===== src/rtl/pipeline_ctrl_pkg.sv =====
// Shared definitions for the pipeline hazard controller.
//   RS / RD          : register-index widths of source / destination fields.
//   *_DEF            : default values of the controller parameters.
//   state_e          : controller FSM encoding (also exported on state_o).
package pipeline_ctrl_pkg;

  localparam int RS = 5;
  localparam int RD = 5;

  localparam int MEM_TIMEOUT_DEF  = 15;
  localparam int FLUSH_CYCLES_DEF = 2;

  typedef enum logic [1:0] {
    ST_RUN      = 2'd0,
    ST_MEM_WAIT = 2'd1,
    ST_FLUSH    = 2'd2
  } state_e;

endpackage


===== src/rtl/hazard_detect.sv =====
// Load-use comparator: flags a hazard when an Issue-slot load writes a
// non-zero register that either Decode slot reads.
//   rs1_i, rs2_i : source registers of Decode slots 0/1
//   rd_i         : destination registers of Issue slots 0/1
//   load_i       : load flag per Issue slot
//   hazard_o     : any load-use dependency present
module hazard_detect
  import pipeline_ctrl_pkg::*;
(
  input  logic [1:0][RS-1:0] rs1_i,
  input  logic [1:0][RS-1:0] rs2_i,
  input  logic [1:0][RD-1:0] rd_i,
  input  logic [1:0]         load_i,
  output logic               hazard_o
);

  // NOTE: assign a default before the loops so every path drives hazard_o
  // and no latch is inferred.
  always_comb begin
    hazard_o = 1'b0;
    for (int i = 0; i < 2; i++) begin
      for (int j = 0; j < 2; j++) begin
        // x0 is hard-wired zero, so a load targeting it creates no dependency.
        if (load_i[i] && (rd_i[i] != '0) &&
            ((rd_i[i] == rs1_i[j]) || (rd_i[i] == rs2_i[j]))) begin
          hazard_o = 1'b1;
        end
      end
    end
  end

endmodule


===== src/rtl/pipeline_hazard_controller.sv =====
// Stall/flush controller for a dual-issue pipeline.
//   clk, rst                     : clock, synchronous active-high reset
//   rs1_De, rs2_De, rd_Issue,
//   mem_read_en_Issue            : load-use operands
//   branch_taken_Ex              : taken-branch redirect from Execute
//   mem_req_Mem, mem_ready_Mem   : data-memory handshake in Mem
//   stall_*                      : hold PC / stage register
//   flush_*                      : bubble the stage register
//   mem_timeout                  : sticky memory-wait timeout flag
//   state_o                      : current FSM state (debug)
// Priority: memory wait > branch flush > load-use.
module pipeline_hazard_controller
  import pipeline_ctrl_pkg::*;
#(
  parameter int MEM_TIMEOUT  = MEM_TIMEOUT_DEF,
  parameter int FLUSH_CYCLES = FLUSH_CYCLES_DEF
) (
  input  logic               clk,
  input  logic               rst,
  input  logic [1:0][RS-1:0] rs1_De,
  input  logic [1:0][RS-1:0] rs2_De,
  input  logic [1:0][RD-1:0] rd_Issue,
  input  logic [1:0]         mem_read_en_Issue,
  input  logic               branch_taken_Ex,
  input  logic               mem_req_Mem,
  input  logic               mem_ready_Mem,
  output logic               stall_F,
  output logic               stall_De,
  output logic               stall_Issue,
  output logic               stall_Ex,
  output logic               stall_Mem,
  output logic               flush_De,
  output logic               flush_Issue,
  output logic               flush_WB,
  output logic               mem_timeout,
  output logic [1:0]         state_o
);

  localparam int         WCW          = $clog2(MEM_TIMEOUT + 1);
  localparam logic [WCW-1:0] WAIT_LIMIT = WCW'(MEM_TIMEOUT);
  localparam logic [1:0] FLUSH_RELOAD = 2'(FLUSH_CYCLES - 1);

  state_e         state_q, state_d;
  logic [WCW-1:0] wait_cnt_q, wait_cnt_d;
  logic [1:0]     flush_cnt_q, flush_cnt_d;
  logic           pending_q, pending_d;
  logic           timeout_q, timeout_d;

  logic load_use;
  logic stall_all, stall_lu, flush_de, flush_is, take_branch;

  hazard_detect u_hazard_detect (
    .rs1_i    (rs1_De),
    .rs2_i    (rs2_De),
    .rd_i     (rd_Issue),
    .load_i   (mem_read_en_Issue),
    .hazard_o (load_use)
  );

  always_comb begin
    state_d     = state_q;
    wait_cnt_d  = wait_cnt_q;
    flush_cnt_d = flush_cnt_q;
    pending_d   = pending_q;
    timeout_d   = timeout_q;
    stall_all   = 1'b0;
    stall_lu    = 1'b0;
    flush_de    = 1'b0;
    flush_is    = 1'b0;
    take_branch = 1'b0;

    case (state_q)
      ST_RUN: begin
        if (mem_req_Mem && !mem_ready_Mem) begin
          stall_all  = 1'b1;
          wait_cnt_d = '0;
          // A branch resolving alongside the memory stall is remembered
          // rather than dropped.
          pending_d  = branch_taken_Ex;
          state_d    = ST_MEM_WAIT;
        end else if (branch_taken_Ex) begin
          take_branch = 1'b1;
        end else if (load_use) begin
          stall_lu = 1'b1;
        end
      end

      ST_MEM_WAIT: begin
        if (mem_ready_Mem || (wait_cnt_q == WAIT_LIMIT)) begin
          if (wait_cnt_q == WAIT_LIMIT) timeout_d = 1'b1;
          pending_d = 1'b0;
          if (pending_q || branch_taken_Ex) take_branch = 1'b1;
          else                              state_d     = ST_RUN;
        end else begin
          stall_all  = 1'b1;
          pending_d  = pending_q | branch_taken_Ex;
          // Exit fires at WAIT_LIMIT, so this increment never wraps.
          wait_cnt_d = wait_cnt_q + 1'b1;
        end
      end

      ST_FLUSH: begin
        flush_de = 1'b1;
        if (branch_taken_Ex) begin
          take_branch = 1'b1;
        end else if (flush_cnt_q <= 2'd1) begin
          flush_cnt_d = '0;
          state_d     = ST_RUN;
        end else begin
          flush_cnt_d = flush_cnt_q - 1'b1;
        end
      end

      default: state_d = ST_RUN;
    endcase

    // Shared redirect action: bubble Decode and Issue now, keep Decode
    // flushed for the remaining FLUSH_CYCLES-1 cycles.
    if (take_branch) begin
      flush_de    = 1'b1;
      flush_is    = 1'b1;
      flush_cnt_d = FLUSH_RELOAD;
      state_d     = (FLUSH_RELOAD != '0) ? ST_FLUSH : ST_RUN;
    end
  end

  // NOTE: sequential state uses non-blocking assignments so every register
  // samples the pre-edge value of its inputs.
  always_ff @(posedge clk) begin
    if (rst) begin
      state_q     <= ST_RUN;
      wait_cnt_q  <= '0;
      flush_cnt_q <= '0;
      pending_q   <= 1'b0;
      timeout_q   <= 1'b0;
    end else begin
      state_q     <= state_d;
      wait_cnt_q  <= wait_cnt_d;
      flush_cnt_q <= flush_cnt_d;
      pending_q   <= pending_d;
      timeout_q   <= timeout_d;
    end
  end

  // Outputs are forced low while reset is held so the pipeline sees no
  // stall or flush from stale state.
  assign stall_F     = !rst && (stall_all || stall_lu);
  assign stall_De    = !rst && (stall_all || stall_lu);
  assign stall_Issue = !rst && stall_all;
  assign stall_Ex    = !rst && stall_all;
  assign stall_Mem   = !rst && stall_all;
  assign flush_De    = !rst && flush_de;
  assign flush_Issue = !rst && (flush_is || stall_lu);
  assign flush_WB    = !rst && stall_all;
  assign mem_timeout = !rst && timeout_q;
  assign state_o     = rst ? 2'd0 : state_q;

endmodule


===== config.mk =====
export PLATFORM = ihp-sg13g2
export DESIGN_NAME = pipeline_hazard_controller
export DESIGN_NICKNAME = d
export VERILOG_FILES = /design/src/rtl/pipeline_ctrl_pkg.sv /design/src/rtl/hazard_detect.sv /design/src/rtl/pipeline_hazard_controller.sv
export SDC_FILE = /design/constraint.sdc
export NUM_CORES = 1
export LEC_CHECK = 0
export BUFFER_PORTS_ARGS = -buffer_cell sg13g2_buf_2
export CORE_UTILIZATION = 51
export DETAILED_ROUTE_END_ITERATION = 8
export MAX_ROUTING_LAYER = Metal4
export PLACE_DENSITY = 0.85
export SLEW_MARGIN = 25
export SYNTH_ARGS = -nofsm -noshare
export SYNTH_HDL_FRONTEND = slang
export SYNTH_SLANG_ARGS = --single-unit

===== constraint.sdc =====
create_clock -name clk -period 1.24 [get_ports clk]
set_clock_uncertainty 0.05 [all_clocks]
set_input_delay 0.248 -clock clk [delete_from_list [all_inputs] [get_ports clk]]
set_output_delay 0.248 -clock clk [all_outputs]
set_load 0.02 [all_outputs]

===== ihp-sg13g2_excerpts/config.mk =====
# Excerpt of ihp-sg13g2/config.mk
# The design's config.mk overrides what is set with ?=.
export DONT_USE_CELLS += \
sg13g2_lgcp_1 \
sg13g2_sighold \
sg13g2_slgcp_1 \
sg13g2_dfrbp_2
export IO_PLACER_V ?= Metal2
export IO_PLACER_H ?= Metal3
export MIN_ROUTING_LAYER    ?= Metal2
export MAX_ROUTING_LAYER    ?= Metal5

===== ihp-sg13g2_excerpts/tech.lef =====
# Excerpt of ihp-sg13g2/lef/sg13g2_tech.lef
LAYER Metal2
  TYPE ROUTING ;
  DIRECTION VERTICAL ;
  PITCH 0.48 ;
  WIDTH 0.20 ;
END Metal2
LAYER Metal3
  TYPE ROUTING ;
  DIRECTION HORIZONTAL ;
  PITCH 0.42 ;
  WIDTH 0.20 ;
END Metal3
LAYER Metal4
  TYPE ROUTING ;
  DIRECTION VERTICAL ;
  PITCH 0.48 ;
  WIDTH 0.20 ;
END Metal4
LAYER Metal5
  TYPE ROUTING ;
  DIRECTION HORIZONTAL ;
  PITCH 0.42 ;
  WIDTH 0.20 ;
END Metal5
# Excerpt of ihp-sg13g2/lef/sg13g2_stdcell.lef
SITE CoreSite
  CLASS CORE ;
  SIZE 0.48 BY 3.78 ;
END CoreSite

===== ihp-sg13g2_excerpts/setRC.tcl =====
# Excerpt of ihp-sg13g2/setRC.tcl
# Resistance in kohm and capacitance in pF, per um of wire. Final timing uses extracted values instead.
set_layer_rc -layer Metal2 -resistance 2.53519E-03 -capacitance 1.69121E-04
set_layer_rc -layer Metal3 -resistance 1.54329E-03 -capacitance 1.82832E-04
set_layer_rc -layer Metal4 -resistance 6.31424E-04 -capacitance 1.66454E-04
set_layer_rc -layer Metal5 -resistance 6.84051E-04 -capacitance 8.57431E-05
set_wire_rc -signal -resistance 2.07259E-03 -capacitance 1.73072E-04
set_wire_rc -clock -resistance 2.48603E-03 -capacitance 1.44812E-04

===== ihp-sg13g2_excerpts/cells.lib =====
/* Parts of the Liberty data used for synthesis and timing (excerpt, values as in the source).
   Cells: for some kinds of gate, the type with the most total area after synthesis. It also covers
   part of the worst setup path after layout. Delay tables are given for some arcs of that path.
   Where several tables fit an arc's edges, the slowest sets its delay; tables that set no delay on
   this path are left out. Everything else is left out. */
/* ihp-sg13g2/lib/sg13g2_stdcell_typ_1p20V_25C.lib */
library (sg13g2_stdcell_typ_1p20V_25C) {
  delay_model : table_lookup;
  capacitive_load_unit (1,pf);
  leakage_power_unit : "1pW";
  time_unit : "1ns";
  voltage_unit : "1V";
  nom_temperature : 25;
  nom_voltage : 1.2;
  operating_conditions (sg13g2_stdcell_typ_1p20V_25C) {
    process : 1;
    temperature : 25;
    voltage : 1.2;
  }
  lu_table_template (TIMING_DELAY_7x7ds1) {
    variable_1 : input_net_transition;
    variable_2 : total_output_net_capacitance;
  }
  cell (sg13g2_a21o_1) {
    area : 12.7008;
    pin (X) {
      direction : "output";
      function : "((A1*A2)+B1)";
      timing () {
        related_pin : "B1";
        timing_sense : positive_unate;
        timing_type : combinational;
        when : "(A1 * !A2)";
        cell_fall (TIMING_DELAY_7x7ds1) {
          index_1 ("0.0186, 0.0966, 0.174, 0.3294, 0.6408, 1.263, 2.5074");
          index_2 ("0.001, 0.0234, 0.039, 0.0648, 0.108, 0.18, 0.3");
          values ( \
            "0.0901402, 0.154753, 0.190701, 0.248833, 0.345181, 0.505336, 0.771759", \
            "0.12255, 0.187535, 0.223801, 0.282021, 0.378277, 0.538487, 0.805015", \
            "0.146158, 0.212662, 0.249121, 0.307515, 0.404032, 0.564307, 0.83072", \
            "0.180788, 0.24963, 0.286374, 0.344934, 0.441959, 0.602351, 0.869126", \
            "0.228856, 0.303456, 0.340949, 0.39918, 0.496167, 0.656833, 0.923722", \
            "0.291131, 0.376099, 0.414691, 0.472539, 0.569275, 0.729958, 0.997325", \
            "0.370661, 0.475097, 0.517637, 0.578478, 0.676273, 0.835808, 1.10286" \
          );
        }
      }
    }
    pin (A1) {
      direction : "input";
      capacitance : 0.00271758;
      rise_capacitance : 0.00270998;
      fall_capacitance : 0.00272519;
    }
    pin (A2) {
      direction : "input";
      capacitance : 0.00280734;
      rise_capacitance : 0.00285139;
      fall_capacitance : 0.00276328;
    }
    pin (B1) {
      direction : "input";
      capacitance : 0.00263163;
      rise_capacitance : 0.00269596;
      fall_capacitance : 0.00256731;
    }
  }
  cell (sg13g2_buf_2) {
    area : 9.072;
    pin (X) {
      direction : "output";
      function : "A";
      timing () {
        related_pin : "A";
        timing_sense : positive_unate;
        timing_type : combinational;
        cell_rise (TIMING_DELAY_7x7ds1) {
          index_1 ("0.0186, 0.0966, 0.174, 0.3294, 0.6408, 1.263, 2.5074");
          index_2 ("0.001, 0.0468, 0.078, 0.1296, 0.216, 0.36, 0.6");
          values ( \
            "0.0560683, 0.126202, 0.169967, 0.241918, 0.362315, 0.562233, 0.895548", \
            "0.0935084, 0.164723, 0.20844, 0.280341, 0.400506, 0.601202, 0.934418", \
            "0.117733, 0.190429, 0.234213, 0.306203, 0.42641, 0.626761, 0.960431", \
            "0.152792, 0.229717, 0.272788, 0.344359, 0.46425, 0.664215, 0.997503", \
            "0.200937, 0.287749, 0.330368, 0.401223, 0.520785, 0.719891, 1.05289", \
            "0.26609, 0.368462, 0.411913, 0.48229, 0.601108, 0.800279, 1.13212", \
            "0.354724, 0.48041, 0.528316, 0.600564, 0.719995, 0.917843, 1.24889" \
          );
        }
      }
    }
    pin (A) {
      direction : "input";
      capacitance : 0.00261926;
      rise_capacitance : 0.002663;
      fall_capacitance : 0.00257552;
    }
  }
  cell (sg13g2_dfrbpq_1) {
    area : 48.9888;
    cell_leakage_power : 510.516;
    pin (Q) {
      direction : "output";
      function : "IQ";
    }
    pin (CLK) {
      direction : "input";
      capacitance : 0.00276968;
      rise_capacitance : 0.00296935;
      fall_capacitance : 0.00253673;
    }
    pin (D) {
      direction : "input";
      capacitance : 0.00141962;
      rise_capacitance : 0.00140953;
      fall_capacitance : 0.00142972;
    }
    pin (RESET_B) {
      direction : "input";
      capacitance : 0.00508666;
      rise_capacitance : 0.00509659;
      fall_capacitance : 0.00507838;
    }
    ff (IQ,IQN) {
      clear : "RESET_B'";
      clocked_on : "CLK";
      next_state : "D";
    }
  }
  cell (sg13g2_nor2_1) {
    area : 7.2576;
    cell_leakage_power : 82.9235;
    pin (Y) {
      direction : "output";
      function : "!(A+B)";
    }
    pin (A) {
      direction : "input";
      capacitance : 0.00304068;
      rise_capacitance : 0.00301218;
      fall_capacitance : 0.00306918;
    }
    pin (B) {
      direction : "input";
      capacitance : 0.00291906;
      rise_capacitance : 0.00299277;
      fall_capacitance : 0.00284534;
    }
  }
  cell (sg13g2_nor4_2) {
    area : 21.7728;
    pin (Y) {
      direction : "output";
      function : "!(A+B+C+D)";
      timing () {
        related_pin : "D";
        timing_sense : negative_unate;
        timing_type : combinational;
        cell_rise (TIMING_DELAY_7x7ds1) {
          index_1 ("0.0186, 0.0966, 0.174, 0.3294, 0.6408, 1.263, 2.5074");
          index_2 ("0.001, 0.0468, 0.078, 0.1296, 0.216, 0.36, 0.6");
          values ( \
            "0.0622659, 0.339914, 0.524625, 0.829638, 1.33947, 2.18925, 3.60652", \
            "0.0865372, 0.365531, 0.550956, 0.856861, 1.36738, 2.21835, 3.6346", \
            "0.10441, 0.392836, 0.578081, 0.88404, 1.39485, 2.24543, 3.66182", \
            "0.129409, 0.45039, 0.636735, 0.941819, 1.453, 2.30386, 3.72115", \
            "0.166101, 0.55329, 0.753328, 1.06395, 1.57442, 2.42375, 3.84058", \
            "0.220015, 0.705173, 0.942359, 1.28658, 1.81679, 2.66525, 4.07752", \
            "0.301002, 0.919793, 1.21571, 1.63282, 2.23821, 3.14494, 4.57077" \
          );
        }
      }
    }
    pin (A) {
      direction : "input";
      capacitance : 0.00575888;
      rise_capacitance : 0.00569235;
      fall_capacitance : 0.0058254;
    }
    pin (B) {
      direction : "input";
      capacitance : 0.00571716;
      rise_capacitance : 0.00569981;
      fall_capacitance : 0.0057345;
    }
    pin (C) {
      direction : "input";
      capacitance : 0.00567206;
      rise_capacitance : 0.00570015;
      fall_capacitance : 0.00564397;
    }
    pin (D) {
      direction : "input";
      capacitance : 0.00553397;
      rise_capacitance : 0.00571868;
      fall_capacitance : 0.00534926;
    }
  }
  cell (sg13g2_xor2_1) {
    area : 14.5152;
    cell_leakage_power : 184.817;
    pin (X) {
      direction : "output";
      function : "(A^B)";
    }
    pin (A) {
      direction : "input";
      capacitance : 0.00574527;
      rise_capacitance : 0.00581365;
      fall_capacitance : 0.00567688;
    }
    pin (B) {
      direction : "input";
      capacitance : 0.00513561;
      rise_capacitance : 0.00521677;
      fall_capacitance : 0.00505445;
    }
  }
}

## Cells and area after synthesis, for the excerpt's cell types

Cells by type:

| cell type | count | total area (um^2) |
|---|---|---|
| xor2_1 | 40 | 580.6 |
| dfrbpq_1 | 10 | 489.9 |
| nor2_1 | 15 | 108.9 |
| a21o_1 | 3 | 38.1 |
| nor4_2 | 1 | 21.8 |
| other types (23) | 78 | 745.5 |
| all cells | 147 | 1984.7 |

## Slew, load and delay along the final worst setup path

Loads are pin plus wire capacitance. Wire resistance can move a delay away from a plain table lookup.

- Kind: reg2out
- Clock arrival at the launching flip-flop: 0.1680 ns

Arcs:

| cell type | pins | transitions | wire delay to the input (ns) | input transition (ns) | fanout | output load (pF) | arc delay (ns) |
|---|---|---|---|---|---|---|---|
| dfrbpq_2 | CLK -> Q | rise -> fall | 0.0000 | 0.0692 | 2 | 0.0087 | 0.2016 |
| or2_1 | A -> X | fall -> fall | 0.0001 | 0.0274 | 2 | 0.0126 | 0.1295 |
| nor4_2 | D -> Y | fall -> rise | 0.0002 | 0.0549 | 2 | 0.0145 | 0.1554 |
| nand3_1 | B -> Y | rise -> fall | 0.0004 | 0.1769 | 1 | 0.0040 | 0.1182 |
| a21o_1 | B1 -> X | fall -> fall | 0.0000 | 0.0751 | 2 | 0.0107 | 0.1417 |
| nand3b_1 | B -> Y | fall -> rise | 0.0002 | 0.0492 | 2 | 0.0083 | 0.0630 |
| buf_2 | A -> X | rise -> rise | 0.0001 | 0.0561 | 1 | 0.0244 | 0.1100 |

- Arrival time: 1.0887 ns
- Required time: 0.9420 ns
- Path slack: -0.1467 ns

==> metrics.md <==
| Metric | Value |
|---|---|
| Status | `finished with violations` |
| Violated checks | `negative setup slack` |
| Mapped Cells | `between 100 and 150` |
| Final net count | `approximately 270` |
| GP Congestion | `~0.68` |
| Power per cell area | `310.2 nW/um2` |
| Worst hold path stage count | `2` |
| Reg2Reg Depth | `8` |
| Worst Hold Launch | `timeout_q` |
| Cell Area, Placed | `about 2600 um2` |
| Worst Path Required | `approximately 0.94 ns` |
| Worst Setup End Kind | `output pin` |
| Design Area, Final | `roughly 2700 um2` |
| CTS tree | `built` |
| FMAX | `~720 MHz` |
| Share of layout cells above drive strength 1 | `between 20% and 30%` |
| Grt ovf | `0` |
| Drt total wl | `roughly 5300 um` |
| Root buf cell | `buf_2` |
| TAP cells | `0` |
| Final setup fails | `4` |
| Diodes inserted | `0` |
| Initial cell density of the core | `between 50% and 60%` |
| Initial antenna violation count | `0` |
| Yosys top cell by area | `xor2_1` |
| Post-CTS Hold Buffers | `0` |
| Critical R2R Capture | `flush_cnt_q[1]` |
| Setup WS post-layout | `-0.1467 ns` |
| Area of the core | `about 3700 um2` |
| H-tree lvl count | `1` |
| Synth warn | `1` |
| Area grow syn2layout | `36.56%` |
| Vias per cell | `around 5.6` |
| Tot Pwr | `~840 uW` |
| Cts bufs inserted | `3` |
| Crit Reg-Reg Startpoint | `state_q[1]` |
| Die X | `97.39 um` |
| Buffers and inverters on the worst path | `1` |
| Hold Path Class | `flop to flop` |
| IO Port Bufs | `47` |
| Die height | `97.39 um` |
| Reg clk slew, reported paths | `0.07 ns` |
| Max-fanout violation count | `0` |
| Minimum clock period | `between 1 and 1.5 ns` |
| Worst-margin pin slew | `0.1776 ns` |
| Synthesized flop and latch total | `10` |
| Distinct cells, synth | `28` |
| Final Hold Fails | `0` |
| Cell Chain, Critical Path | `or2_1 > nor4_2 > nand3_1 > a21o_1 > nand3b_1 > buf_2` |
| GR Util All Layers | `between 10 and 15%` |
| R2r setup slk | `0.15 ns` |
| Fillers | `about 190` |
| Vias | `approximately 1300` |
| Io pins | `48` |
| Drt first pass iters | `4` |
| Hold Path End | `timeout_q` |
| Max IR drop VDD | `between 0.0015 and 0.002 V` |
| Detail Placement HPWL | `roughly 4500 um` |
| Static leakage | `~0.08 uW` |
| Die area | `9484 um2` |
| CP max-delay cell | `dfrbpq_2` |
| Area contributors post-synth | `xor2_1 29%, dfrbpq_1 25%, nor2_1 5.5%` |
| Clock Latency Late Sink | `between 0.15 and 0.2 ns` |
| Iteration-0 DRC Markers | `47` |
| Core Rows | `16` |
| Setup TNS | `-0.4839 ns` |
| Max FO, Critical Path | `2` |
| Avg Cell Area, Syn | `approximately 14 um2` |
| Crit path depth | `6` |
| RSZ-0062 raised after global routing | `yes` |
| Fin. max-slew vios | `0` |
| Number of global-route vias before repair | `between 1000 and 1500` |
| Sequential area share after synthesis | `between 20% and 30%` |
| CP delay by family, top | `simple AND/OR/NAND/NOR gates` |
| Final Non-Filler Cells | `between 200 and 250` |
| Worst setup SP type | `flop` |
| Max Cap Viol | `0` |
| Relative max-transition margin | `between 90% and 100%` |
| Routed WL per cell | `between 20 and 25 um` |
| DRT antenna net count | `0` |
| CP peak stage delay | `roughly 0.20 ns` |
| Netlist Area Pre-Place | `approximately 2000 um2` |
| CP arrival | `approximately 1.1 ns` |
| Top-area cell type share of the netlist area | `between 20 and 30%` |
| First-pass GRT wire length | `between 8000 and 9000 um` |
| Setup Crit Path Kind | `flop to output pin` |
| Num Clock Sinks | `10` |
| Pin count of the biggest net entering global routing | `9` |
| Clock Path Buffers | `2` |
| DRC Markers | `0` |
| Fin crit share | `111.8%` |
| Placed instance count | `~220` |
[registers in the layout (all words and copies together) (netlist names)]
signal	flops
wait_cnt_q	4
flush_cnt_q	2
state_q	2
pending_q	1
timeout_q	1
[worst reg2reg max path: stages, from the launching register on]
cell and delay [ns]:
dfrbpq_2 0.20, buf_2 0.10, inv_1 0.05, nand2_1 0.08, a22oi_1 0.12, buf_2 0.11
buf_1 0.09, inv_1 0.05, nor4_2 0.11
[cells in the mapped netlist, drive strengths merged]
| cell | count |
|---|---|
| xor2 | 40 |
| nor2 | 15 |
| nor3 | 12 |
| a21oi | 11 |
| dfrbpq | 10 |
| a22oi | 6 |
| buf | 6 |
| inv | 6 |
| nand2b | 6 |
| nor2b | 6 |
| nand2 | 4 |
| nor4 | 4 |
| o21ai | 4 |
| a21o | 3 |
| nand3 | 3 |
| or2 | 3 |
| nand3b | 2 |
| nand4 | 2 |
| a221oi | 1 |
| and3 | 1 |
| tiehi | 1 |
| xnor2 | 1 |
[worst max path at each step]
stage	start	end	slack (ns)
after CTS	state_q[1]	stall_De	-0.14
after global placement	mem_req_Mem	stall_De	-0.1
after global routing	state_q[1]	stall_De	-0.24
final	state_q[1]	stall_De	-0.15
after floorplan	wait_cnt_q[0]	stall_F	-0.08
after detailed placement	rd_Issue[5]	stall_De	-0.13
[stage by stage]
step / utilization [%] / hold WS, ns / worst slack [ns]
2_1_floorplan: - / 0.2096 / -0.08360
3_3_place_gp: 69.53 / 0.2215 / -0.09901
3_5_place_dp: 69.53 / 0.2296 / -0.1308
4_1_cts: 71.27 / 0.2464 / -0.1380
5_1_grt: 72.38 / 0.2691 / -0.2374
6_report: 72.38 / 0.2418 / -0.1467
[power breakdown]
part	switching [uW]	total (uW)	internal [uW]
clock network	73.0	121	48.4
registers	5.26	453	447
logic	139	267	128
[layer usage]
layer | part of all wire [%] | wire (um) | global-route usage (%)
Metal5 | 0 | 0 | -
Metal3 | 39 | 2046 | 11.25
Metal2 | 57 | 3030 | 20.59
Metal4 | 4.1 | 215 | 0.6353
[cells in the final DEF (no fill, tap or decap), types with 2 or more instances in the layout]
cell type and count:
a21oi_2 3, a21oi_1 8, nand2_1 4, buf_2 52, or2_1 3, nand4_1 2, nand3b_1 2, dfrbpq_1 6
nor2b_2 3, a22oi_1 6, nor3_1 11, tiehi 10, buf_1 24, nor4_2 2, nor2b_1 3, a21o_1 3
dfrbpq_2 4, nand2b_1 5, nor2_1 15, o21ai_1 4, xor2_1 40, nand3_1 3, inv_1 6, nor4_1 2
[kinds of logic (layout without fill, tap and decap cells)]
| family | count (synthesis) | count (layout) | share of synthesized area (%) |
|---|---|---|---|
| DFF | 10 | 10 | 24.68 |
| other | 1 | 10 | 0.3657 |
| AOI/OAI and AO/OA | 25 | 25 | 13.06 |
| xor gates and xnor gates | 41 | 41 | 29.99 |
| and+or+nand+nor | 58 | 58 | 27.24 |
| buffers and inverters | 12 | 84 | 4.662 |
[layout make-up]
| cell class | count | area [um2] | share of cell area, % |
|---|---|---|---|
| tie cells | 10 | 72.58 | 2.677 |
| clock buffers | 3 | 27.22 | 1.004 |
| multi-input cells | 124 | 1424 | 52.54 |
| inverters | 6 | 32.66 | 1.205 |
| repair buffers | 75 | 656.8 | 24.23 |
| flip-flops and latches | 10 | 497.1 | 18.34 |
[repair_timing]
action                                  CTS  global route
setup buffers                             2             2
pin swaps                                 2             2
resized for setup                         6             6
endpoints found under the setup margin    4             8
Power figures use the tool's default switching activity.
